## src/rtl/scan_pkg.sv

```systemverilog
// Shared definitions for the threshold-scan sequencer: FSM states,
// register offsets within the bus window and the timing units.
package scan_pkg;

    typedef enum logic [2:0] {
        IDLE     = 3'd0,
        LOAD     = 3'd1,
        WAIT_DAC = 3'd2,
        SETTLE   = 3'd3,
        GATE     = 3'd4,
        STORE    = 3'd5,
        DONE     = 3'd6
    } state_e;

    // Register offsets relative to BASE_ADDR
    localparam logic [7:0] OFF_CTRL      = 8'd0;
    localparam logic [7:0] OFF_START_LO  = 8'd1;
    localparam logic [7:0] OFF_START_HI  = 8'd2;
    localparam logic [7:0] OFF_STOP_LO   = 8'd3;
    localparam logic [7:0] OFF_STOP_HI   = 8'd4;
    localparam logic [7:0] OFF_STEP      = 8'd5;
    localparam logic [7:0] OFF_SETTLE    = 8'd6;
    localparam logic [7:0] OFF_WINDOW_LO = 8'd7;
    localparam logic [7:0] OFF_WINDOW_HI = 8'd8;
    localparam logic [7:0] OFF_STATUS    = 8'd9;
    localparam logic [7:0] OFF_LEVEL     = 8'd10;

    // Clock cycles per unit of the SETTLE and WINDOW registers
    localparam int unsigned SETTLE_UNIT = 256;
    localparam int unsigned WINDOW_UNIT = 1024;

endpackage

```

## src/rtl/scan_fifo.sv

```systemverilog
// Synchronous result FIFO. Head word is shown combinationally; a pop
// advances the head on the next edge. Push when full and pop when empty
// are ignored. DEPTH must be a power of two so the pointers wrap freely.
module scan_fifo #(
    parameter int WIDTH = 32,
    parameter int DEPTH = 16,
    localparam int AW   = $clog2(DEPTH),
    localparam int LW   = AW + 1
) (
    input  logic             clk_i,
    input  logic             rst_i,
    input  logic             push_i,
    input  logic [WIDTH-1:0] data_i,
    input  logic             pop_i,
    output logic             full_o,
    output logic             empty_o,
    output logic [LW-1:0]    level_o,
    output logic [WIDTH-1:0] head_o
);

    logic [WIDTH-1:0] mem_q [DEPTH];
    logic [AW-1:0]    wr_ptr_q;
    logic [AW-1:0]    rd_ptr_q;
    logic [LW-1:0]    level_q;
    logic             do_push_s;
    logic             do_pop_s;

    assign full_o    = (level_q == LW'(DEPTH));
    assign empty_o   = (level_q == '0);
    assign level_o   = level_q;
    assign head_o    = mem_q[rd_ptr_q];
    assign do_push_s = push_i && !full_o;
    assign do_pop_s  = pop_i && !empty_o;

    // Storage, pointers and occupancy; memory is cleared so the head reads 0 after reset
    always_ff @(posedge clk_i or posedge rst_i) begin
        if (rst_i) begin
            for (int i = 0; i < DEPTH; i++) begin
                mem_q[i] <= '0;
            end
            wr_ptr_q <= '0;
            rd_ptr_q <= '0;
            level_q  <= '0;
        end else begin
            if (do_push_s) begin
                mem_q[wr_ptr_q] <= data_i;
                wr_ptr_q        <= wr_ptr_q + AW'(1);
            end
            if (do_pop_s) begin
                rd_ptr_q <= rd_ptr_q + AW'(1);
            end
            case ({do_push_s, do_pop_s})
                2'b10:   level_q <= level_q + LW'(1);
                2'b01:   level_q <= level_q - LW'(1);
                default: level_q <= level_q;
            endcase
        end
    end

endmodule

```

## src/rtl/scan_sequencer.sv

```systemverilog
// Autonomous threshold scan: steps the DAC from START to STOP, waits for
// the SPI load and a settle time, counts discriminator pulses over a gate
// window and pushes one count per step into the result FIFO.
module scan_sequencer
    import scan_pkg::*;
#(
    parameter int         DAC_W      = 12,
    parameter int         CNT_W      = 32,
    parameter int         FIFO_DEPTH = 16,
    parameter logic [7:0] BASE_ADDR  = 8'h40
) (
    input  logic             clock50Mhz,
    input  logic             reset,
    input  logic [7:0]       addr,
    input  logic [7:0]       data,
    input  logic             write,
    output logic [7:0]       data_out,
    output logic [DAC_W-1:0] dac_code,
    output logic             dac_load,
    input  logic             dac_ready,
    input  logic             count,
    input  logic             res_rd,
    output logic [CNT_W-1:0] res_data,
    output logic             res_valid,
    output logic             busy,
    output logic             done
);

    localparam int LVL_W   = $clog2(FIFO_DEPTH) + 1;
    localparam int TIMER_W = 26;

    // Configuration registers
    logic [DAC_W-1:0]   start_q;
    logic [DAC_W-1:0]   stop_q;
    logic [7:0]         step_q;
    logic [7:0]         settle_q;
    logic [15:0]        window_q;

    // FSM state and registered outputs
    state_e             state_q;
    logic [DAC_W-1:0]   code_q;
    logic [DAC_W-1:0]   dac_code_q;
    logic               dac_load_q;
    logic               busy_q;
    logic               done_q;
    logic               err_q;
    logic               ovf_q;
    logic [TIMER_W-1:0] timer_q;
    logic [1:0]         wait_cnt_q;
    logic               seen_low_q;
    logic [CNT_W-1:0]   pulse_cnt_q;
    logic [7:0]         data_out_q;

    // Pulse conditioning
    logic [1:0]         sync_q;
    logic               cnt_prev_q;
    logic               edge_s;

    // Bus decode
    logic [7:0]         offset_s;
    logic               in_range_s;
    logic               wr_ctrl_s;
    logic               start_req_s;
    logic               abort_req_s;
    logic               cfg_we_s;
    logic [7:0]         rd_data_s;

    // Step arithmetic and timer loads
    logic [7:0]         step_eff_s;
    logic [DAC_W:0]     next_sum_s;
    logic               last_point_s;
    logic [15:0]        window_eff_s;
    logic [TIMER_W-1:0] settle_cycles_s;
    logic [TIMER_W-1:0] window_cycles_s;

    // FIFO interface
    logic               push_s;
    logic               fifo_full_s;
    logic               fifo_empty_s;
    logic [LVL_W-1:0]   fifo_level_s;

    assign offset_s    = addr - BASE_ADDR;
    assign in_range_s  = (addr >= BASE_ADDR) && (offset_s <= OFF_LEVEL);
    assign wr_ctrl_s   = write && in_range_s && (offset_s == OFF_CTRL);
    assign start_req_s = wr_ctrl_s && data[0];
    assign abort_req_s = wr_ctrl_s && data[1];
    assign cfg_we_s    = write && in_range_s && !busy_q;

    assign step_eff_s      = (step_q == 8'd0) ? 8'd1 : step_q;
    assign next_sum_s      = {1'b0, code_q} + {{(DAC_W-7){1'b0}}, step_eff_s};
    assign last_point_s    = next_sum_s[DAC_W] || (next_sum_s[DAC_W-1:0] > stop_q);
    assign window_eff_s    = (window_q == 16'd0) ? 16'd1 : window_q;
    assign settle_cycles_s = TIMER_W'(settle_q) * TIMER_W'(SETTLE_UNIT);
    assign window_cycles_s = TIMER_W'(window_eff_s) * TIMER_W'(WINDOW_UNIT);

    assign edge_s = sync_q[1] & ~cnt_prev_q;

    // An abort on the same edge as a STORE suppresses the push
    assign push_s = (state_q == STORE) && !fifo_full_s && !abort_req_s;

    assign data_out  = data_out_q;
    assign dac_code  = dac_code_q;
    assign dac_load  = dac_load_q;
    assign busy      = busy_q;
    assign done      = done_q;
    assign res_valid = !fifo_empty_s;

    scan_fifo #(
        .WIDTH (CNT_W),
        .DEPTH (FIFO_DEPTH)
    ) u_fifo (
        .clk_i   (clock50Mhz),
        .rst_i   (reset),
        .push_i  (push_s),
        .data_i  (pulse_cnt_q),
        .pop_i   (res_rd),
        .full_o  (fifo_full_s),
        .empty_o (fifo_empty_s),
        .level_o (fifo_level_s),
        .head_o  (res_data)
    );

    // Configuration register writes, locked while a scan is running
    always_ff @(posedge clock50Mhz or posedge reset) begin
        if (reset) begin
            start_q  <= '0;
            stop_q   <= '0;
            step_q   <= 8'd1;
            settle_q <= 8'd0;
            window_q <= 16'd0;
        end else if (cfg_we_s) begin
            case (offset_s)
                OFF_START_LO:  start_q[7:0]       <= data;
                OFF_START_HI:  start_q[DAC_W-1:8] <= data[DAC_W-9:0];
                OFF_STOP_LO:   stop_q[7:0]        <= data;
                OFF_STOP_HI:   stop_q[DAC_W-1:8]  <= data[DAC_W-9:0];
                OFF_STEP:      step_q             <= data;
                OFF_SETTLE:    settle_q           <= data;
                OFF_WINDOW_LO: window_q[7:0]      <= data;
                OFF_WINDOW_HI: window_q[15:8]     <= data;
                default:       ;
            endcase
        end
    end

    // Readback multiplexer; anything outside the register window reads 0
    always_comb begin
        rd_data_s = 8'd0;
        if (in_range_s) begin
            case (offset_s)
                OFF_START_LO:  rd_data_s = start_q[7:0];
                OFF_START_HI:  rd_data_s = 8'(start_q[DAC_W-1:8]);
                OFF_STOP_LO:   rd_data_s = stop_q[7:0];
                OFF_STOP_HI:   rd_data_s = 8'(stop_q[DAC_W-1:8]);
                OFF_STEP:      rd_data_s = step_q;
                OFF_SETTLE:    rd_data_s = settle_q;
                OFF_WINDOW_LO: rd_data_s = window_q[7:0];
                OFF_WINDOW_HI: rd_data_s = window_q[15:8];
                OFF_STATUS:    rd_data_s = {4'b0000, err_q, ovf_q, done_q, busy_q};
                OFF_LEVEL:     rd_data_s = 8'(fifo_level_s);
                default:       rd_data_s = 8'd0;
            endcase
        end else begin
            rd_data_s = 8'd0;
        end
    end

    // Registered readback port
    always_ff @(posedge clock50Mhz or posedge reset) begin
        if (reset) begin
            data_out_q <= 8'd0;
        end else begin
            data_out_q <= rd_data_s;
        end
    end

    // Two-flop synchronizer for the asynchronous pulse input plus edge history
    always_ff @(posedge clock50Mhz or posedge reset) begin
        if (reset) begin
            sync_q     <= 2'b00;
            cnt_prev_q <= 1'b0;
        end else begin
            sync_q     <= {sync_q[0], count};
            cnt_prev_q <= sync_q[1];
        end
    end

    // Scan FSM with registered DAC, busy and status outputs
    always_ff @(posedge clock50Mhz or posedge reset) begin
        if (reset) begin
            state_q     <= IDLE;
            code_q      <= '0;
            dac_code_q  <= '0;
            dac_load_q  <= 1'b0;
            busy_q      <= 1'b0;
            done_q      <= 1'b0;
            err_q       <= 1'b0;
            ovf_q       <= 1'b0;
            timer_q     <= '0;
            wait_cnt_q  <= 2'd0;
            seen_low_q  <= 1'b0;
            pulse_cnt_q <= '0;
        end else begin
            dac_load_q <= 1'b0;
            if (abort_req_s) begin
                // Abort wins over everything, including a simultaneous start
                state_q <= IDLE;
                busy_q  <= 1'b0;
            end else begin
                case (state_q)
                    IDLE: begin
                        if (start_req_s) begin
                            if (start_q > stop_q) begin
                                err_q  <= 1'b1;
                                done_q <= 1'b1;
                            end else begin
                                code_q  <= start_q;
                                done_q  <= 1'b0;
                                err_q   <= 1'b0;
                                ovf_q   <= 1'b0;
                                busy_q  <= 1'b1;
                                state_q <= LOAD;
                            end
                        end
                    end
                    LOAD: begin
                        dac_code_q <= code_q;
                        dac_load_q <= 1'b1;
                        wait_cnt_q <= 2'd0;
                        seen_low_q <= 1'b0;
                        state_q    <= WAIT_DAC;
                    end
                    WAIT_DAC: begin
                        // A ready that never drops within two cycles of the load
                        // means the frame finished before we could see it low
                        if (!dac_ready) begin
                            seen_low_q <= 1'b1;
                        end
                        if (wait_cnt_q != 2'd3) begin
                            wait_cnt_q <= wait_cnt_q + 2'd1;
                        end
                        if (dac_ready && (seen_low_q || (wait_cnt_q == 2'd1))) begin
                            if (settle_q == 8'd0) begin
                                pulse_cnt_q <= '0;
                                timer_q     <= window_cycles_s - TIMER_W'(1);
                                state_q     <= GATE;
                            end else begin
                                timer_q <= settle_cycles_s - TIMER_W'(1);
                                state_q <= SETTLE;
                            end
                        end
                    end
                    SETTLE: begin
                        if (timer_q == '0) begin
                            pulse_cnt_q <= '0;
                            timer_q     <= window_cycles_s - TIMER_W'(1);
                            state_q     <= GATE;
                        end else begin
                            timer_q <= timer_q - TIMER_W'(1);
                        end
                    end
                    GATE: begin
                        if (edge_s && (pulse_cnt_q != '1)) begin
                            pulse_cnt_q <= pulse_cnt_q + CNT_W'(1);
                        end
                        if (timer_q == '0) begin
                            state_q <= STORE;
                        end else begin
                            timer_q <= timer_q - TIMER_W'(1);
                        end
                    end
                    STORE: begin
                        // A full FIFO stalls the scan rather than dropping a result
                        if (fifo_full_s) begin
                            ovf_q <= 1'b1;
                        end else if (last_point_s) begin
                            state_q <= DONE;
                        end else begin
                            code_q  <= next_sum_s[DAC_W-1:0];
                            state_q <= LOAD;
                        end
                    end
                    DONE: begin
                        done_q  <= 1'b1;
                        busy_q  <= 1'b0;
                        state_q <= IDLE;
                    end
                    default: begin
                        busy_q  <= 1'b0;
                        state_q <= IDLE;
                    end
                endcase
            end
        end
    end

endmodule

```

## config.mk

```make
export PLATFORM = ihp-sg13g2
export DESIGN_NAME = scan_sequencer
export DESIGN_NICKNAME = d
export VERILOG_FILES = /design/src/rtl/scan_pkg.sv /design/src/rtl/scan_fifo.sv /design/src/rtl/scan_sequencer.sv
export SDC_FILE = /design/constraint.sdc
export NUM_CORES = 1
export LEC_CHECK = 0
export ABC_AREA = 1
export BUFFER_PORTS_ARGS = -buffer_cell sg13g2_buf_2
export CAP_MARGIN = 10
export CORE_MARGIN = 30
export CORE_UTILIZATION = 30
export DETAILED_ROUTE_END_ITERATION = 6
export GPL_ROUTABILITY_DRIVEN = 1
export GPL_TIMING_DRIVEN = 1
export SLEW_MARGIN = 30
export SYNTH_ARGS = -nofsm -noshare
export SYNTH_HDL_FRONTEND = slang
export SYNTH_SLANG_ARGS = --single-unit
```

## constraint.sdc

```tcl
create_clock -name clock50Mhz -period 16.36 [get_ports clock50Mhz]
set_input_delay 4.908 -clock clock50Mhz [delete_from_list [all_inputs] [get_ports clock50Mhz]]
set_output_delay 4.908 -clock clock50Mhz [all_outputs]
set_load 0.01 [all_outputs]
```

## ihp-sg13g2_excerpts/config.mk

```make
# From ihp-sg13g2/config.mk (excerpt)
# A value set with ?= is a default, which the design's own settings replace.
export DONT_USE_CELLS += \
sg13g2_lgcp_1 \
sg13g2_sighold \
sg13g2_slgcp_1 \
sg13g2_dfrbp_2
export MIN_ROUTING_LAYER    ?= Metal2
export MAX_ROUTING_LAYER    ?= Metal5
```

## ihp-sg13g2_excerpts/tech.lef

```lef
# From ihp-sg13g2/lef/sg13g2_tech.lef (excerpt)
LAYER Metal2
  TYPE ROUTING ;
  DIRECTION VERTICAL ;
  PITCH 0.48 ;
  WIDTH 0.20 ;
END Metal2
LAYER Metal3
  TYPE ROUTING ;
  DIRECTION HORIZONTAL ;
  PITCH 0.42 ;
  WIDTH 0.20 ;
END Metal3
LAYER Metal4
  TYPE ROUTING ;
  DIRECTION VERTICAL ;
  PITCH 0.48 ;
  WIDTH 0.20 ;
END Metal4
LAYER Metal5
  TYPE ROUTING ;
  DIRECTION HORIZONTAL ;
  PITCH 0.42 ;
  WIDTH 0.20 ;
END Metal5
# From ihp-sg13g2/lef/sg13g2_stdcell.lef (excerpt)
SITE CoreSite
  CLASS CORE ;
  SIZE 0.48 BY 3.78 ;
END CoreSite
```

## ihp-sg13g2_excerpts/setRC.tcl

```tcl
# From ihp-sg13g2/setRC.tcl (excerpt)
# kohm/um and pF/um, for estimates until the routed wires are extracted.
set_layer_rc -layer Metal2 -resistance 2.53519E-03 -capacitance 1.69121E-04
set_layer_rc -layer Metal3 -resistance 1.54329E-03 -capacitance 1.82832E-04
set_layer_rc -layer Metal4 -resistance 6.31424E-04 -capacitance 1.66454E-04
set_layer_rc -layer Metal5 -resistance 6.84051E-04 -capacitance 8.57431E-05
set_wire_rc -signal -resistance 2.07259E-03 -capacitance 1.73072E-04
set_wire_rc -clock -resistance 2.48603E-03 -capacitance 1.44812E-04
```

## ihp-sg13g2_excerpts/cells.lib

```liberty
/* An excerpt, not the whole library; the values are those that the flow read. Cells: for some kinds
   of gate, the type with the most total area after synthesis of run 1. Some cells of the worst
   setup path after synthesis of run 1 are included. Delay tables are given for some arcs of that
   path, cut to the rows and columns near its slews and loads. Of an arc's conditions, only those
   that set its delay on the path are kept. Further tables are examples, with their first few index
   points only. Everything else is left out. */
/* ihp-sg13g2/lib/sg13g2_stdcell_typ_1p20V_25C.lib */
library (sg13g2_stdcell_typ_1p20V_25C) {
  delay_model : table_lookup;
  capacitive_load_unit (1,pf);
  leakage_power_unit : "1pW";
  time_unit : "1ns";
  voltage_unit : "1V";
  nom_temperature : 25;
  nom_voltage : 1.2;
  operating_conditions (sg13g2_stdcell_typ_1p20V_25C) {
    process : 1;
    temperature : 25;
    voltage : 1.2;
  }
  power_lut_template (POWER_7x7ds1) {
    variable_1 : input_transition_time;
    variable_2 : total_output_net_capacitance;
  }
  lu_table_template (TIMING_DELAY_7x7ds1) {
    variable_1 : input_net_transition;
    variable_2 : total_output_net_capacitance;
  }
  power_lut_template (passive_POWER_7x1ds1) {
    variable_1 : input_transition_time;
  }
  cell (sg13g2_buf_1) {
    area : 7.2576;
    pin (X) {
      direction : "output";
      function : "A";
      max_capacitance : 0.3;
      timing () {
        related_pin : "A";
        timing_sense : positive_unate;
        timing_type : combinational;
        cell_rise (TIMING_DELAY_7x7ds1) {
          index_1 ("0.0186, 0.0966");
          index_2 ("0.001, 0.0234, 0.039, 0.0648");
          values ( \
            "0.0497009, 0.115315, 0.158891, 0.230819", \
            "0.0829743, 0.149228, 0.192875, 0.26469" \
          );
        }
      }
    }
    pin (A) {
      direction : "input";
      capacitance : 0.00226339;
    }
  }
  cell (sg13g2_dfrbpq_1) {
    area : 48.9888;
    cell_leakage_power : 510.516;
    pin (Q) {
      direction : "output";
      function : "IQ";
      max_capacitance : 0.3;
    }
    pin (CLK) {
      direction : "input";
      capacitance : 0.00276968;
      internal_power () {
        rise_power (passive_POWER_7x1ds1) {
          index_1 ("0.0186, 0.0966");
          values ( \
            "0.0110468, 0.0106605" \
          );
        }
      }
    }
    pin (D) {
      direction : "input";
      capacitance : 0.00141962;
    }
    pin (RESET_B) {
      direction : "input";
      capacitance : 0.00508666;
    }
    ff (IQ,IQN) {
      clear : "RESET_B'";
      clocked_on : "CLK";
      next_state : "D";
    }
  }
  cell (sg13g2_nand2_1) {
    area : 7.2576;
    cell_leakage_power : 81.2456;
    pin (Y) {
      direction : "output";
      function : "!(A*B)";
      max_capacitance : 0.3;
    }
    pin (A) {
      direction : "input";
      capacitance : 0.00288593;
    }
    pin (B) {
      direction : "input";
      capacitance : 0.00297812;
    }
  }
  cell (sg13g2_nand3_1) {
    area : 9.072;
    pin (Y) {
      direction : "output";
      function : "!(A*B*C)";
      max_capacitance : 0.3;
      timing () {
        related_pin : "A";
        timing_sense : negative_unate;
        timing_type : combinational;
        cell_fall (TIMING_DELAY_7x7ds1) {
          index_1 ("0.0186, 0.0966, 0.174, 0.3294");
          index_2 ("0.001, 0.0234, 0.039");
          values ( \
            "0.0439296, 0.180243, 0.273306", \
            "0.0694206, 0.217081, 0.310674", \
            "0.0856332, 0.252329, 0.347774", \
            "0.108146, 0.311207, 0.416124" \
          );
        }
      }
    }
    pin (A) {
      direction : "input";
      capacitance : 0.00287977;
    }
    pin (B) {
      direction : "input";
      capacitance : 0.00300949;
    }
    pin (C) {
      direction : "input";
      capacitance : 0.00297917;
    }
  }
  cell (sg13g2_nor2b_1) {
    area : 9.072;
    pin (Y) {
      direction : "output";
      function : "!(A+!B_N)";
      max_capacitance : 0.3;
      timing () {
        related_pin : "A";
        timing_sense : negative_unate;
        timing_type : combinational;
        cell_rise (TIMING_DELAY_7x7ds1) {
          index_1 ("0.0186, 0.0966, 0.174");
          index_2 ("0.001, 0.0234, 0.039");
          values ( \
            "0.035322, 0.168088, 0.258256", \
            "0.0582541, 0.20336, 0.293643", \
            "0.0706163, 0.236802, 0.328509" \
          );
        }
      }
    }
    pin (A) {
      direction : "input";
      capacitance : 0.00292348;
    }
    pin (B_N) {
      direction : "input";
      capacitance : 0.00226593;
    }
  }
  cell (sg13g2_o21ai_1) {
    area : 9.072;
    cell_leakage_power : 126.64;
    pin (Y) {
      direction : "output";
      function : "!((A1+A2)*B1)";
      max_capacitance : 0.3;
      timing () {
        related_pin : "B1";
        timing_sense : negative_unate;
        timing_type : combinational;
        when : "(!A1 * A2)";
        cell_rise (TIMING_DELAY_7x7ds1) {
          index_1 ("0.0186, 0.0966, 0.174");
          index_2 ("0.001, 0.0234");
          values ( \
            "0.0262113, 0.103863", \
            "0.049992, 0.147256", \
            "0.0625123, 0.18345" \
          );
        }
      }
      internal_power () {
        related_pin : "B1";
        rise_power (POWER_7x7ds1) {
          index_1 ("0.0186, 0.0966, 0.174");
          index_2 ("0.001, 0.0234, 0.039");
          values ( \
            "0.00172614, 0.00224959, 0.00224182", \
            "0.00156982, 0.00200902, 0.00204874", \
            "0.00172095, 0.00186158, 0.00200056" \
          );
        }
      }
    }
    pin (A1) {
      direction : "input";
      capacitance : 0.00337155;
    }
    pin (A2) {
      direction : "input";
      capacitance : 0.0033406;
    }
    pin (B1) {
      direction : "input";
      capacitance : 0.00320963;
    }
  }
  cell (sg13g2_xnor2_1) {
    area : 14.5152;
    pin (Y) {
      direction : "output";
      function : "!(A^B)";
      max_capacitance : 0.3;
      timing () {
        related_pin : "B";
        timing_sense : positive_unate;
        timing_type : combinational;
        when : "A";
        cell_fall (TIMING_DELAY_7x7ds1) {
          index_1 ("0.0186, 0.0966, 0.174");
          index_2 ("0.001, 0.0234, 0.039");
          values ( \
            "0.0719399, 0.16319, 0.226812", \
            "0.103958, 0.197621, 0.261463", \
            "0.124748, 0.219568, 0.283388" \
          );
        }
      }
      timing () {
        related_pin : "B";
        timing_sense : non_unate;
        timing_type : combinational;
        cell_fall (TIMING_DELAY_7x7ds1) {
          index_1 ("0.0186, 0.0966, 0.174");
          index_2 ("0.001, 0.0234");
          values ( \
            "0.0417193, 0.137047", \
            "0.0675306, 0.173567", \
            "0.0833229, 0.204682" \
          );
        }
      }
    }
    pin (A) {
      direction : "input";
      capacitance : 0.00562179;
    }
    pin (B) {
      direction : "input";
      capacitance : 0.00508831;
    }
  }
}
```

# After elaboration in Yosys (flattened, before gate mapping)
# Cells that the tools add are included.
word_totals:
  ff_bits: 685
  in_bits: 22
  out_inout_bits: 56
  wordCells: 210
classes:
  add_sub_neg: 11
  n_lt_le_gt_ge: 7
  eq_ne: 41
  n_mux: 53
  bitwise: 5
  n_reduce_logical: 51
op_table:
  columns: ["operator", "n"]
  rows:
  - ["$bwmux 512", 1]
  - ["$mux 32", 7]
  - ["$bmux 32 s4", 1]
  - ["$demux 32 s4", 1]
  - ["$mux 26", 4]
  - ["$pmux 32 s3", 1]
  - ["$pmux 8 s10", 1]
  - ["$pmux 26 s3", 1]
  - ["$sub 26x1->26 const B", 2]
  - ["$mux 12", 4]
  - ["$add 32x1->32 const B", 1]
  - ["$eq 8x3->1 const B", 4]
  - ["$ne 32x32->1 const B", 1]
  - ["$mux 3", 9]
  - ["$logic_not 26->1", 1]
  - ["$eq 8x4->1 const B", 3]
  - ["$gt 12x12->1", 2]
  - ["$logic_not 8->1", 3]
  - ["$ne 2x2->1 const B", 12]
  - ["$pmux 12 s2", 1]
  - ["$ne 3x3->1 const B", 6]
  - ["$pmux 3 s6", 1]
  - ["$reduce_and 2->1", 9]
  - ["$reduce_and 6->1", 3]
  - ["other kinds (42)", 89]

# Longest topological paths before layout
# Gate-level depths: netlist of run 1.
depth:
  depth_word: 11
  ltp_mapped: 28
  ltp_nobuf: 25

# Hierarchy
# From an unflattened synthesis of run 1, not the netlist that was laid out.
hier_totals:
  hier_cells: 3887
  hier_area_um2: 61156.2
by_module_without_submodules:
  columns: ["module", "instances", "cells_each", "area_per_inst_um2", "seq_area_each_um2"]
  rows:
  - ["scan_fifo", 1, 2656, 44142.2, 25719.1]
  - ["scan_sequencer", 1, 1231, 17014.0, 7838.2]

# Least setup slack after synthesis of run 1
# OpenSTA, ideal clock, no wires.
synth_path:
  path_type: "input -> register"
  from: "input port addr[7]"
  to: "register u_fifo.level_q[4] (netlist: u_fifo.level_o[4])"
  setup_time_ps: 123
  arrival_time_ps: 6985
  t_required_ps: 16237
  setup_slack_ps: 9252
  cell_stages: 22
  path_buffers: 3
  cell_sequence: "nor4_1 nand3_1 nor2b_1 buf_1 a21oi_1 nor2b_1 nand3_1 nor2_1 inv_1 nand2_1 buf_1 inv_1 nor2_1 buf_1 xnor2_1 nand2_1 inv_1 a21oi_1 nand3_1 o21ai_1 nand3_1 xnor2_1"
synth_between:
  elab_chain_len: 11
  elab_cells_between_ends: 15
  classes_between: "add/sub: 1; order compare: 2; eq/ne: 2; mux: 1; reduce/logical: 9"
synth_lines:
  columns: ["item", "line", "rtl"]
  rows:
  - ["start, declared", "scan_sequencer.sv:14", "input logic [7:0] addr,"]
  - ["$sub 8x7->8", "scan_sequencer.sv:82", "assign offset_s = addr - BASE_ADDR;"]
  - ["$le 8x4->1", "scan_sequencer.sv:83", "assign in_range_s = (addr >= BASE_ADDR) && (offset_s <= OFF_LEVEL);"]
  - ["$logic_and 1x1->1", "scan_sequencer.sv:83", null]
  - ["$logic_and 1x1->1", "scan_sequencer.sv:84", "assign wr_ctrl_s = write && in_range_s && (offset_s == OFF_CTRL);"]
  - ["$logic_and 1x1->1 *", "scan_sequencer.sv:84", null]
  - ["$logic_and 1x1->1 *", "scan_sequencer.sv:86", "assign abort_req_s = wr_ctrl_s && data[1];"]
  - ["$logic_not 1->1 *", "scan_sequencer.sv:99", "assign push_s = (state_q == STORE) && !fifo_full_s && !abort_req_s;"]
  - ["$logic_and 1x1->1 *", "scan_sequencer.sv:99", null]
  - ["$logic_and 1x1->1 *", "scan_fifo.sv:32", "assign do_push_s = push_i && !full_o;"]
  - ["$eq 2x1->1 or $eq 2x2->1 (tied branches)", "scan_fifo.sv:52", "case ({do_push_s, do_pop_s})"]
  - ["$pmux 5 s2 or $reduce_bool 2->1 (tied branches)", null, null]
  - ["end signal, assigned", "scan_fifo.sv:53", "2'b10: level_q <= level_q + LW'(1);"]
  - ["end signal, assigned", "scan_fifo.sv:54", "2'b01: level_q <= level_q - LW'(1);"]
  - ["end signal, assigned", "scan_fifo.sv:55", "default: level_q <= level_q;"]
  - ["end, declared", "scan_fifo.sv:24", "logic [LW-1:0] level_q;"]
# Every way passes the cells marked *; elsewhere a longest branch is shown, timed or not.
# A chain may end at the register's enable or synchronous reset.

# Worst setup path after layout of run 1
layout_path:
  from: "input port addr[7]"
  to: "register u_fifo.mem_q[429] (netlist name)"
layout_between:
  elab_chain_len: 9
  elab_cells_between_ends: 11
  classes_between: "add/sub: 1; order compare: 2; reduce/logical: 8"
layout_lines:
  columns: ["item", "line", "rtl"]
  rows:
  - ["$sub 8x7->8", "scan_sequencer.sv:82", null]
  - ["$le 8x4->1", "scan_sequencer.sv:83", null]
  - ["$logic_and 1x1->1", "scan_sequencer.sv:83", null]
  - ["$logic_and 1x1->1", "scan_sequencer.sv:84", null]
  - ["$logic_and 1x1->1 *", "scan_sequencer.sv:84", null]
  - ["$logic_and 1x1->1 *", "scan_sequencer.sv:86", null]
  - ["$logic_not 1->1 *", "scan_sequencer.sv:99", null]
  - ["$logic_and 1x1->1 *", "scan_sequencer.sv:99", null]
  - ["$logic_and 1x1->1 *", "scan_fifo.sv:32", null]
  - ["end signal, assigned by index", "scan_fifo.sv:46", "mem_q[wr_ptr_q] <= data_i;"]
  - ["end, declared", "scan_fifo.sv:21", "logic [WIDTH-1:0] mem_q [DEPTH];"]
# Marked as above.

# Use of the excerpt's cells after synthesis of run 1
synth_cells_by_type:
  columns: ["cell_type", "n", "area_um2"]
  rows:
  - ["dfrbpq_1", 685, 33557.3]
  - ["o21ai_1", 717, 6504.6]
  - ["nand2_1", 822, 5965.7]
  - ["buf_1", 332, 2409.5]
  - ["nand3_1", 199, 1805.3]
  - ["nor2b_1", 41, 372.0]
  - ["xnor2_1", 24, 348.4]
  - ["types not in the excerpt (22)", 1073, 10001.4]
  - ["total", 3893, 60964.3]

# Cell delays on the worst setup path before layout of run 1
# OpenSTA, ideal clock, no wires.
synth_launch:
  path_type: "input -> register"
  input_arrival_ns: 4.9080
synth_path_arcs:
  columns: ["cell_type", "arc", "edges", "in_slew_ns", "load_cap_pF", "arc_delay_ns", "out_arrival_ns"]
  rows:
  - ["nor4_1", "A->Y", "fall->rise", 0.0000, 0.0090, 0.2056, 5.1136]
  - ["nand3_1", "A->Y", "rise->fall", 0.2102, 0.0086, 0.1499, 5.2635]
  - ["nor2b_1", "A->Y", "fall->rise", 0.1229, 0.0023, 0.0712, 5.3347]
  - ["buf_1", "A->X", "rise->rise", 0.0580, 0.0150, 0.1076, 5.4423]
  - ["a21oi_1", "B1->Y", "rise->fall", 0.0709, 0.0028, 0.0425, 5.4848]
  - ["nor2b_1", "A->Y", "fall->rise", 0.0699, 0.0052, 0.0769, 5.5617]
  - ["nand3_1", "A->Y", "rise->fall", 0.0706, 0.0051, 0.0870, 5.6487]
  - ["nor2_1", "B->Y", "fall->rise", 0.0771, 0.0149, 0.1405, 5.7892]
  - ["inv_1", "A->Y", "rise->fall", 0.1447, 0.0167, 0.1114, 5.9007]
  - ["nand2_1", "A->Y", "fall->rise", 0.0806, 0.0023, 0.0441, 5.9448]
  - ["buf_1", "A->X", "rise->rise", 0.0329, 0.0281, 0.1348, 6.0795]
  - ["inv_1", "A->Y", "rise->fall", 0.1228, 0.0148, 0.0963, 6.1759]
  - ["nor2_1", "B->Y", "fall->rise", 0.0700, 0.0023, 0.0586, 6.2345]
  - ["buf_1", "A->X", "rise->rise", 0.0482, 0.0223, 0.1248, 6.3593]
  - ["xnor2_1", "B->Y", "rise->fall", 0.0993, 0.0060, 0.0919, 6.4512]
  - ["nand2_1", "A->Y", "fall->rise", 0.0576, 0.0029, 0.0396, 6.4908]
  - ["inv_1", "A->Y", "rise->fall", 0.0307, 0.0061, 0.0358, 6.5266]
  - ["a21oi_1", "B1->Y", "fall->rise", 0.0273, 0.0144, 0.1279, 6.6545]
  - ["nand3_1", "A->Y", "rise->fall", 0.1470, 0.0031, 0.0951, 6.7496]
  - ["o21ai_1", "B1->Y", "fall->rise", 0.0725, 0.0029, 0.0504, 6.8000]
  - ["nand3_1", "A->Y", "rise->fall", 0.0725, 0.0051, 0.0877, 6.8877]
  - ["xnor2_1", "B->Y", "fall->fall", 0.0765, 0.0014, 0.0975, 6.9852]
synth_capture:
  arrival_time_ns: 6.9852
  t_required_ns: 16.2374
  setup_slack_ns: 9.2522

==> results of run 1 <==
-- cell families (layout without fill, tap and decap cells) --
family                    after synthesis  in the layout  synth area share
DFF                                   685            685             0.550
xor gates and xnor gates               31             31           0.00738
and+or+nand+nor                      1585           1585             0.210
muxes                                  29             29           0.00863
AOI/OAI and AO/OA                    1011           1011             0.159
buffers and inverters                 552            880            0.0643
-- metrics by stage --
stage | setup slack [ns] | hold WS, ns
floorplan | 5.48 | 0.184
global placement | 8.45 | 0.199
detailed placement | 8.30 | 0.198
CTS | 8.68 | 0.211
global route | 8.28 | 0.214
finish | 8.61 | 0.204
-- cell type report --
type | instances | area, sq um
clock buffer | 114 | 5150
fill | 13017 | 135000
inverter | 196 | 1070
multi-input combinational | 2656 | 23500
sequential | 685 | 33600
timing repair buffer | 570 | 4280
-- flip-flops by register name, summed over array words and instances, names as in the netlist --
signal           flops
u_fifo.mem_q       512
pulse_cnt_q         32
timer_q             26
window_q            16
code_q              12
dac_code            12
start_q             12
stop_q              12
data_out             8
settle_q             8
step_q               8
u_fifo.level_o       5
u_fifo.rd_ptr_q      4
u_fifo.wr_ptr_q      4
state_q              3
sync_q               2
wait_cnt_q           2
busy                 1
cnt_prev_q           1
dac_load             1
done                 1
err_q                1
ovf_q                1
seen_low_q           1
-- cell usage after synthesis, types with 11 or more instances --
master    instances
buf_1           332
nor2_1          193
xnor2_1          24
nor3_2           11
nand4_1          16
nand3_1         199
a22oi_1          85
nor3_1           66
nand2_2          65
inv_1           194
a221oi_1         67
o21ai_1         717
dfrbpq_1        685
mux2_1           29
nand2b_1        148
a21oi_1         135
nand2_1         822
nor2b_1          41
-- worst paths after layout --
kind                            depth (start not counted)                 to  slack (ns)
worst min-delay path                                    0         cnt_prev_q        0.20
worst min register to register                          0         cnt_prev_q        0.20
worst max-delay path                                   18  u_fifo.mem_q[429]        8.61
min in group asynchronous                               2  u_fifo.mem_q[345]        4.86
worst max register to register                         25    pulse_cnt_q[19]       12.40
max in group asynchronous                              10          step_q[2]        9.56
-- power groups by stage --
stage | clock [mW] | sequential, mW | combinational (mW)
floorplan | 0 | 2.42 | 0.620
global placement | 0 | 2.40 | 0.937
detailed placement | 0 | 2.41 | 0.945
CTS | 1.54 | 2.39 | 0.949
global route | 1.60 | 2.39 | 1.05
finish | 1.54 | 2.39 | 0.942
-- cell usage in the layout, fill, tap and decap left out --
cell type,instances
buf_8,1
nand4_1,16
a22oi_1,85
inv_2,3
a21oi_1,135
nand3_1,199
xor2_1,7
a21o_1,7
xnor2_1,24
and2_1,7
dfrbpq_1,685
o21ai_1,717
inv_1,193
nor2_1,193
buf_2,77
nor2_2,4
mux2_1,29
and3_1,3
nor3_1,66
nand2b_1,148
buf_1,493
nor3_2,11
nand2_2,65
a221oi_1,67
nand2_1,822
nor2b_1,41
buf_16,113
nor4_1,10
-- routing by layer --
metal | up-vias | global-route usage | share of wire
Metal5 | - | 0 | 0.00050
Metal4 | 6 | 0.00112 | 0.033
Metal3 | 662 | 0.114 | 0.48
Metal2 | 13737 | 0.154 | 0.49
Metal1 | 14181 | - | -
==> reports/results.ini, run 1 <==
[worst_hold_path]
hold_path.class = reg2reg
min_from = sync_q[1]

[cts]
h-tree-depth = 4
clkSinkCount = 685
tritoncts = done
root_buffer = buf_16
clk_latency_ns = 0.35
ctsLongestPathBuffers = 3
cts.clk_slew.worst_paths_ns = 0.02
cts_buffers = 103
cts_setup_buffers = 0
cts_hold_buf = 0
cts_resized = 0

[detailed_routing]
routed_wl_microns = 137000
drc = 0
firstDrtPassIters = 5
num_vias = 28586
drt-vias-per-instance = 6.77
metal3_length_microns = 65100
wire_per_inst_microns = 32.3
drtAntennaViolNets = 0
wl_metal4_microns = 4570
drt-initial-drc-count = 1497
wl_metal2_microns = 66800

[critical_path]
critPathLaunch = addr[7]
crit_top_cell = buf_1
cp_slowest_cell = nor4_1
cp.required_ns = 16.57
startpoint_type = primary input
slowest_delay_ns = 0.32
path_max_fanout = 8
cp.arrival_ns = 7.96
path_buf_inv = 6
cp_top_family = simple AND/OR/NAND/NOR gates
critPathKind = in2reg
end_kind = register
crit_chain = buf_2 -> nor4_1 -> nand3_1 -> nor2b_1 -> a21oi_1 -> nor2b_1 -> nand3_1 -> nor2_1 -> inv_1 -> nand2_1 -> nor3_1 -> nand2_1 -> buf_1 -> buf_1 -> buf_1 -> buf_1 -> nand2_1 -> o21ai_1
regToRegStartpoint = timer_q[0]

[global_route]
grt_max_degree = 17
groute.usage.overall = 0.0663
overflow = 0
grt_pass1_wl_microns = 206000
antenna_found_initial = 0
grt_pass1_vias = 28699

[power_and_ir_drop]
combPwrFrac = 0.193
netSwitchingPower_mw = 1.23
clkPwrFrac = 0.316
ir_drop_uv = 3920
pwr-share-seq = 0.490
internal_power_mw = 3.63
power_mw = 4.87
p_per_area_mw_per_mm2 = 72.1
p_leak_nw = 8790
switching_share = 0.253

[synth]
synth_largest_area_cell = dfrbpq_1
yosysUniqueCellTypes = 29
synth_seq_cells = 685
synth-main-ff-cell = dfrbpq_1
synthCells = 3893
syn_nets = 3915
ys_warn_count = 1
synth.top_cell.area_share = 0.550
ys_top_cells_by_area = dfrbpq_1 55%, o21ai_1 11%, nand2_1 9.8%, buf_1 4.0%, nand3_1 3.0%
yosysSeqAreaShare = 0.550
synthesis.area_sq_mm = 0.0610
postSynthAreaPerCell_sq_um = 15.7

[job]
max-cap-violations = 0

[placement]
io_buffers = 77
dp.final_hpwl_microns = 100000
gp_congestion = 0.500
dp_cells = 4107
place_area_sq_mm = 0.0624

[sta]
fin_crit_ns = 7.75
min_period_over_period = 0.474
setup_viol = 0
worst_slew_margin_rel = 0.807
slew_viol_final = 0
finalSetupTns_ns = 0
finalHoldViolations = 0
max_freq_mhz = 129
drv_fanout = 1
worst_slew_pin_slew_ns = 0.483
rsz0062_at_grt = no
fin_skew_ns = 0.0231

[finish]
n_antenna_cell = 0
drive_above_1_share = 0.0649
final_core_util = 0.334
nets = 4234
final_area_sq_mm = 0.0675
finalNonFillerCells = 4221
syn_to_final_growth_pct = 10.8

[die]
initial_core_util = 0.301
taps = 0
fp-row-count = 119
pin_count = 78
die_x_microns = 511
die-height_microns = 511
die_area_sq_mm = 0.261
core_area_sq_mm = 0.203

[status]
violations = max-fanout violations
outcome = finished, violations left

No activity file was read; power rests on OpenSTA's default activity.
==> run 2: changes to the inputs <==
Clock period 16.36 ns to 6.2 ns, I/O delays scaled along.
==> reports/results.ini, run 2 (synthesis results as in run 1) <==
[die]
taps = 0  ; unchanged
pin_count = 78  ; unchanged
die-height_microns = 511  ; unchanged
core_area_sq_mm = 0.203  ; unchanged
fp-row-count = 119  ; unchanged
die_area_sq_mm = 0.261  ; unchanged
initial_core_util = 0.301  ; unchanged
die_x_microns = 511  ; unchanged

[worst_hold_path]
hold_path.class = reg2reg  ; unchanged

[sta]
fin_skew_ns = 0.0290  ; was 0.0231 ns
slew_viol_final = 0  ; unchanged
max_freq_mhz = 214
worst_slew_margin_rel = 0.787  ; was 0.807
fin_crit_ns = 4.67
min_period_over_period = 0.753
rsz0062_at_grt = no  ; unchanged
finalSetupTns_ns = 0  ; unchanged
setup_viol = 0  ; unchanged
finalHoldViolations = 0  ; unchanged
drv_fanout = 1  ; unchanged
worst_slew_pin_slew_ns = 0.535  ; was 0.483 ns

[finish]
final_common_cell = nand2_1  ; unchanged
drive_above_1_share = 0.0658  ; was 0.0649
syn_to_final_growth_pct = 10.9  ; was 10.8%
n_antenna_cell = 0  ; unchanged
top_register = u_fifo.mem_q  ; unchanged
reg.largest.list = u_fifo.mem_q: 512 flops, pulse_cnt_q: 32 flops, timer_q: 26 flops  ; unchanged
most-common-layout-cells = 822 x nand2_1, 717 x o21ai_1, 685 x dfrbpq_1, 495 x buf_1, 199 x nand3_1  ; was 822 x nand2_1, 717 x o21ai_1, 685 x dfrbpq_1, 493 x buf_1, 199 x nand3_1
nets = 4240  ; was 4234
largest_reg_flops = 512  ; unchanged
nFillCells = 12993  ; about the same

[detailed_routing]
drt-initial-drc-count = 1500  ; was 1497
drtAntennaViolNets = 0  ; unchanged
drc = 0  ; unchanged
firstDrtPassIters = 5  ; unchanged
wire_per_inst_microns = 31.9  ; was 32.3 microns
num_vias = 28355  ; was 28.6k
routed_wl_microns = 135000  ; was 137000 microns
drt-vias-per-instance = 6.71  ; was 6.77

[critical_path]
end_kind = register  ; unchanged
cp.required_ns = 6.41  ; was 16.57 ns
critPathKind = in2reg  ; unchanged
path_max_fanout = 8  ; unchanged
cp.arrival_ns = 4.88  ; was 7.96 ns
startpoint_type = primary input  ; unchanged

[cts]
clk_latency_ns = 0.36  ; was 0.35 ns
clkSinkCount = 685  ; unchanged
cts.clk_slew.worst_paths_ns = 0.03  ; was 0.02 ns
ctsLongestPathBuffers = 3  ; unchanged
cts_resized = 0  ; unchanged
cts_hold_buf = 0  ; unchanged
h-tree-depth = 4  ; unchanged
tritoncts = done  ; unchanged
cts_setup_buffers = 0  ; unchanged
cts_buffers = 103  ; unchanged
root_buffer = buf_16  ; unchanged

[power_and_ir_drop]
power_mw = 12.8  ; was 4.87 mW
p_leak_nw = 8780  ; was 8790 nW
p_per_area_mw_per_mm2 = 189  ; was 72.1 mW/mm^2
ir_drop_uv = 11900  ; was 3920 uV

[global_route]
overflow = 0  ; unchanged
grt_pass1_wl_microns = 204000  ; was 206000 microns
grt_pass1_vias = 28592  ; was 28.7k
groute.usage.overall = 0.0654  ; was 0.0663
grt_max_degree = 17  ; unchanged
antenna_found_initial = 0  ; unchanged

[status]
violations = max-fanout violations  ; unchanged
outcome = finished, violations left  ; unchanged

[placement]
io_buffers = 77  ; unchanged
gp_congestion = 0.503  ; was 0.500
dp.final_hpwl_microns = 101000  ; was 100000 microns

[job]
max-cap-violations = 0  ; unchanged

run 2: cell count changes in the layout (fill, tap and decap cells not counted):
cell,before,now
inv_2,3,2
buf_1,493,495
buf_2,77,81
inv_4,0,1
run 2: final timing paths:
path                            cells after the start  slack [ns]           start           endpoint
worst max-delay path                               20        1.53         addr[7]  u_fifo.level_o[4]
worst min-delay path                                0        0.22       sync_q[1]         cnt_prev_q
worst max register to register                     20        2.19  pulse_cnt_q[0]    pulse_cnt_q[21]
worst min register to register                      0        0.22       sync_q[1]         cnt_prev_q
max in group asynchronous                           8        2.96           reset        data_out[3]
min in group asynchronous                           2        1.81           reset  u_fifo.mem_q[249]
run 2: worst max-delay path, cell delays in order:
cell	delay, ns
buf_2	0.06
nor4_1	0.41
nand3_1	0.23
nor2b_1	0.23
a21oi_1	0.07
nor2b_1	0.10
nand3_1	0.11
nor2_1	0.22
inv_1	0.17
nand2_1	0.21
inv_1	0.17
nor2_1	0.27
xnor2_1	0.14
nand2_1	0.05
inv_1	0.04
a21oi_1	0.16
nand3_1	0.11
o21ai_1	0.06
nand3_1	0.10
xnor2_1	0.11
run 2: final cells by class:
type,instances,area (sq um),share of cell area
inverter,196,1080,0.0159
timing repair buffer,576,4330,0.0640
clock buffer,114,5150,0.0762
multi-input combinational,2656,23500,0.348
sequential,685,33600,0.496
run 2: per-layer routing:
metal / part of all wire / routed length, microns / global-route usage
Metal5: 0.00030 / 41 / 0
Metal2: 0.49 / 66400 / 0.151
Metal4: 0.035 / 4690 / 0.00252
Metal3: 0.47 / 63700 / 0.112
run 2: report_power, final:
group	switching, mW	internal [mW]
clock	1.37	2.66
sequential	0.0901	6.21
combinational	1.74	0.708
run 2: metrics by stage:
| stage | instances | hold WS, ns | setup WS, ns | instance area [sq um] | util |
|---|---|---|---|---|---|
| floorplan | 3893 | 0.184 | 1.21 | 61000 | - |
| global placement | 4113 | 0.219 | 1.35 | 62500 | 0.308 |
| detailed placement | 4113 | 0.217 | 1.27 | 62500 | 0.308 |
| CTS | 4227 | 0.227 | 1.59 | 67600 | 0.334 |
| global route | 4227 | 0.233 | 1.31 | 67600 | 0.334 |
| finish | 4227 | 0.218 | 1.53 | 67600 | 0.334 |
==> run 3: changes to the inputs <==
Settings changed: ABC_AREA 1 to 0.
Clock period 6.2 ns to 3.8 ns, I/O delays scaled along.
==> reports/results.ini, run 3 <==
[critical_path]
regToRegStartpoint = step_q[1]  ; was pulse_cnt_q[0]
startpoint_type = register  ; was primary input
cp_slowest_cell = dfrbpq_1  ; was nor4_1
rr_worst_depth = 13  ; was 20
cp.arrival_ns = 2.05  ; was 4.88 ns
critPathKind = reg2out  ; was in2reg
path_max_fanout = 8  ; unchanged
r2r_slack_ns = 0.89  ; was 2.19 ns
critPathLaunch = u_fifo.rd_ptr_q[0]  ; was addr[7]
crit_chain = buf_1 -> buf_2 -> mux4_1 -> mux4_1 -> buf_2  ; was buf_2 -> nor4_1 -> nand3_1 -> nor2b_1 -> a21oi_1 -> nor2b_1 -> nand3_1 -> nor2_1 -> inv_1 -> nand2_1 -> inv_1 -> nor2_1 -> xnor2_1 -> nand2_1 -> inv_1 -> a21oi_1 -> nand3_1 -> o21ai_1 -> nand3_1 -> xnor2_1
end_kind = output pin  ; was register
cp.required_ns = 2.66  ; was 6.41 ns
slowest_delay_ns = 0.38  ; was 0.41 ns
r2r-end = code_q[4]  ; was pulse_cnt_q[21]

[synth]
yosysUniqueCellTypes = 35  ; was 29
syn_nets = 2833  ; was 3915
synthesis.area_sq_mm = 0.0625  ; was 0.0610 sq mm
postSynthAreaPerCell_sq_um = 22.2  ; was 15.7 sq um
synth.top_cell.area_share = 0.537  ; was 0.550
synth-main-ff-cell = dfrbpq_1  ; unchanged
synth_largest_area_cell = dfrbpq_1  ; unchanged
synthCells = 2811  ; was 3893
synth_most_common_cell = dfrbpq_1  ; was nand2_1
synth_seq_cells = 685  ; unchanged
ys_top_cells_by_area = dfrbpq_1 54%, mux2_1 16%, mux4_1 10%, buf_1 3.2%, o21ai_1 3.2%  ; was dfrbpq_1 55%, o21ai_1 11%, nand2_1 9.8%, buf_1 4.0%, nand3_1 3.0%
ys_warn_count = 1  ; unchanged
ys_top_cells_by_count = 685 x dfrbpq_1, 557 x mux2_1, 275 x buf_1, 219 x o21ai_1, 164 x mux4_1  ; was 822 x nand2_1, 717 x o21ai_1, 685 x dfrbpq_1, 332 x buf_1, 199 x nand3_1
yosysSeqAreaShare = 0.537  ; was 0.550

[sta]
setup_viol = 0  ; unchanged
hold_slack_ns = 0.193  ; was 0.218 ns
max_freq_mhz = 313
finalHoldViolations = 0  ; unchanged
slew_viol_final = 0  ; unchanged
worst_slew_margin_rel = 0.773  ; was 0.787
worst_slew_pin_slew_ns = 0.569  ; was 0.535 ns
min_period_over_period = 0.840
fin_crit_ns = 3.19
finalSetupTns_ns = 0  ; unchanged
drv_fanout = 1  ; unchanged
final.setup.worst_slack_ns = 0.607  ; was 1.53 ns
rsz0062_at_grt = no  ; unchanged
fin_skew_ns = 0.0188  ; was 0.0290 ns

[detailed_routing]
num_vias = 22358  ; was 28.4k
drt-vias-per-instance = 7.32  ; was 6.71
drtAntennaViolNets = 0  ; unchanged
firstDrtPassIters = 4  ; was 5
routed_wl_microns = 123000  ; was 135000 microns
wire_per_inst_microns = 40.4  ; was 31.9 microns
drc = 0  ; unchanged
drt-initial-drc-count = 1072  ; was 1500

[finish]
n_antenna_cell = 0  ; unchanged
nets = 3068  ; was 4240
multiInputGateArea_sq_mm = 0.0256  ; was 0.0235 sq mm
regArea_sq_mm = 0.0336  ; unchanged
final_common_cell = dfrbpq_1  ; was nand2_1
drive_above_1_share = 0.0867  ; was 0.0658
syn_to_final_growth_pct = 9.81  ; was 10.9%
top_register = u_fifo.mem_q  ; unchanged
nFillCells = 12715  ; was 13.0k
final_area_sq_mm = 0.0687  ; was 0.0676 sq mm
most-common-layout-cells = 685 x dfrbpq_1, 557 x mux2_1, 358 x buf_1, 219 x o21ai_1, 164 x mux4_1  ; was 822 x nand2_1, 717 x o21ai_1, 685 x dfrbpq_1, 495 x buf_1, 199 x nand3_1
reg.largest.list = u_fifo.mem_q: 512 flops, pulse_cnt_q: 32 flops, timer_q: 26 flops  ; unchanged
largest_reg_flops = 512  ; unchanged

[global_route]
grt_max_degree = 17  ; unchanged
grt_pass1_vias = 23946  ; was 28.6k
grt_pass1_wl_microns = 184000  ; was 204000 microns
overflow = 0  ; unchanged
groute.usage.overall = 0.0588  ; was 0.0654
antenna_found_initial = 0  ; unchanged

[cts]
tritoncts = done  ; unchanged
cts_hold_buf = 0  ; unchanged
clk_latency_ns = 0.36  ; about the same
clkSinkCount = 685  ; unchanged
cts_buffers = 103  ; unchanged
h-tree-depth = 4  ; unchanged
cts.clk_slew.worst_paths_ns = 0.03  ; about the same
cts_resized = 0  ; unchanged
cts_setup_buffers = 0  ; unchanged
ctsLongestPathBuffers = 3  ; unchanged
root_buffer = buf_16  ; unchanged

[job]
max-cap-violations = 0  ; unchanged

[worst_hold_path]
min_to = sync_q[1]  ; was cnt_prev_q
hold_path.class = reg2reg  ; unchanged
min_from = sync_q[0]  ; was sync_q[1]
min_path_cells = 0  ; unchanged

[die]
initial_core_util = 0.302  ; was 0.301
die-height_microns = 517  ; was 511 microns
taps = 0  ; unchanged
pin_count = 78  ; unchanged
fp-row-count = 120  ; was 119
die_x_microns = 517  ; was 511 microns
core_area_sq_mm = 0.207  ; was 0.203 sq mm
die_area_sq_mm = 0.267  ; was 0.261 sq mm

[power_and_ir_drop]
pwr-share-seq = 0.514  ; was 0.493
power_mw = 19.3  ; was 12.8 mW
internal_power_mw = 16.0  ; was 9.57 mW
p_per_area_mw_per_mm2 = 281  ; was 189 mW/mm^2
p_leak_nw = 9100  ; was 8780 nW
clkPwrFrac = 0.340  ; was 0.315
combPwrFrac = 0.146  ; was 0.192
ir_drop_uv = 5160  ; was 11900 uV
switching_share = 0.167  ; was 0.250
netSwitchingPower_mw = 3.22  ; was 3.20 mW

[status]
violations = max-fanout violations  ; unchanged
outcome = finished, violations left  ; unchanged

[placement]
dpl_worst_slack_ns = 0.380  ; was 1.27 ns
place_area_sq_mm = 0.0635  ; was 0.0625 sq mm
dp.final_hpwl_microns = 90300  ; was 101000 microns
gp_congestion = 0.481  ; was 0.503
io_buffers = 77  ; unchanged

==> run 3: cell count changes in the layout (fill, tap and decap cells not counted), sizes merged, moves of 55 or more <==
cell and delta:
inv -134, nand3 -158, mux4 +164, nand2b -109, o21ai -498, mux2 +528, nand2 -746, a21oi -55
nor2 -90, buf -77
==> run 3: power groups by stage <==
stage          logic (mW)  registers [mW]  clock network [mW]
2_1_floorplan        2.42            9.91                   0
3_3_place_gp         2.81            9.98                   0
3_5_place_dp         2.81            9.98                   0
4_1_cts              2.82            9.90                6.58
5_1_grt              2.90            9.90                6.83
6_report             2.81            9.90                6.56
==> run 3: worst max path at each step <==
stage          depth (start not counted)           endpoint
2_1_floorplan                         15          code_q[6]
3_3_place_gp                          12  u_fifo.mem_q[146]
3_5_place_dp                          12  u_fifo.mem_q[415]
4_1_cts                                5        res_data[1]
5_1_grt                                5        res_data[7]
6_report                               5       res_data[31]
==> run 3: stage by stage <==
| stage | util | cells |
|---|---|---|
| floorplan | - | 2811 |
| global placement | 0.307 | 2941 |
| detailed placement | 0.307 | 2941 |
| CTS | 0.332 | 3055 |
| global route | 0.332 | 3055 |
| finish | 0.332 | 3055 |
==> run 3: area by class of cell <==
cell class	count	share of cell area
Timing Repair Buffer	499	0.0583
Inverter	62	0.00510
Multi-Input combinational cell	1695	0.373
Sequential cell	685	0.489
Clock buffer	114	0.0750
==> run 3: logic make-up (layout without fill, tap and decap cells) <==
family / Yosys count / in the layout / synth area share
compound gates: 378 / 378 / 0.0592
flops: 685 / 685 / 0.537
mux: 721 / 721 / 0.262
buf+inv: 431 / 675 / 0.0539
xor+xnor: 45 / 45 / 0.0104
simple gates: 551 / 551 / 0.0782
==> run 3: metal layers <==
metal   up-vias  wire length [microns]  global-route usage
Metal5        -                      0                   0
Metal3      333                  59600               0.103
Metal1    11212                      -                   -
Metal2    10813                  61600               0.134
Metal4        0                   2090            0.000619
==> run 3: worst max-delay path, delay by kind of cell (launching register included) <==
kind,cells,cell delay [ns]
buffers and inverters,3,0.78
DFF,1,0.38
muxes,2,0.55
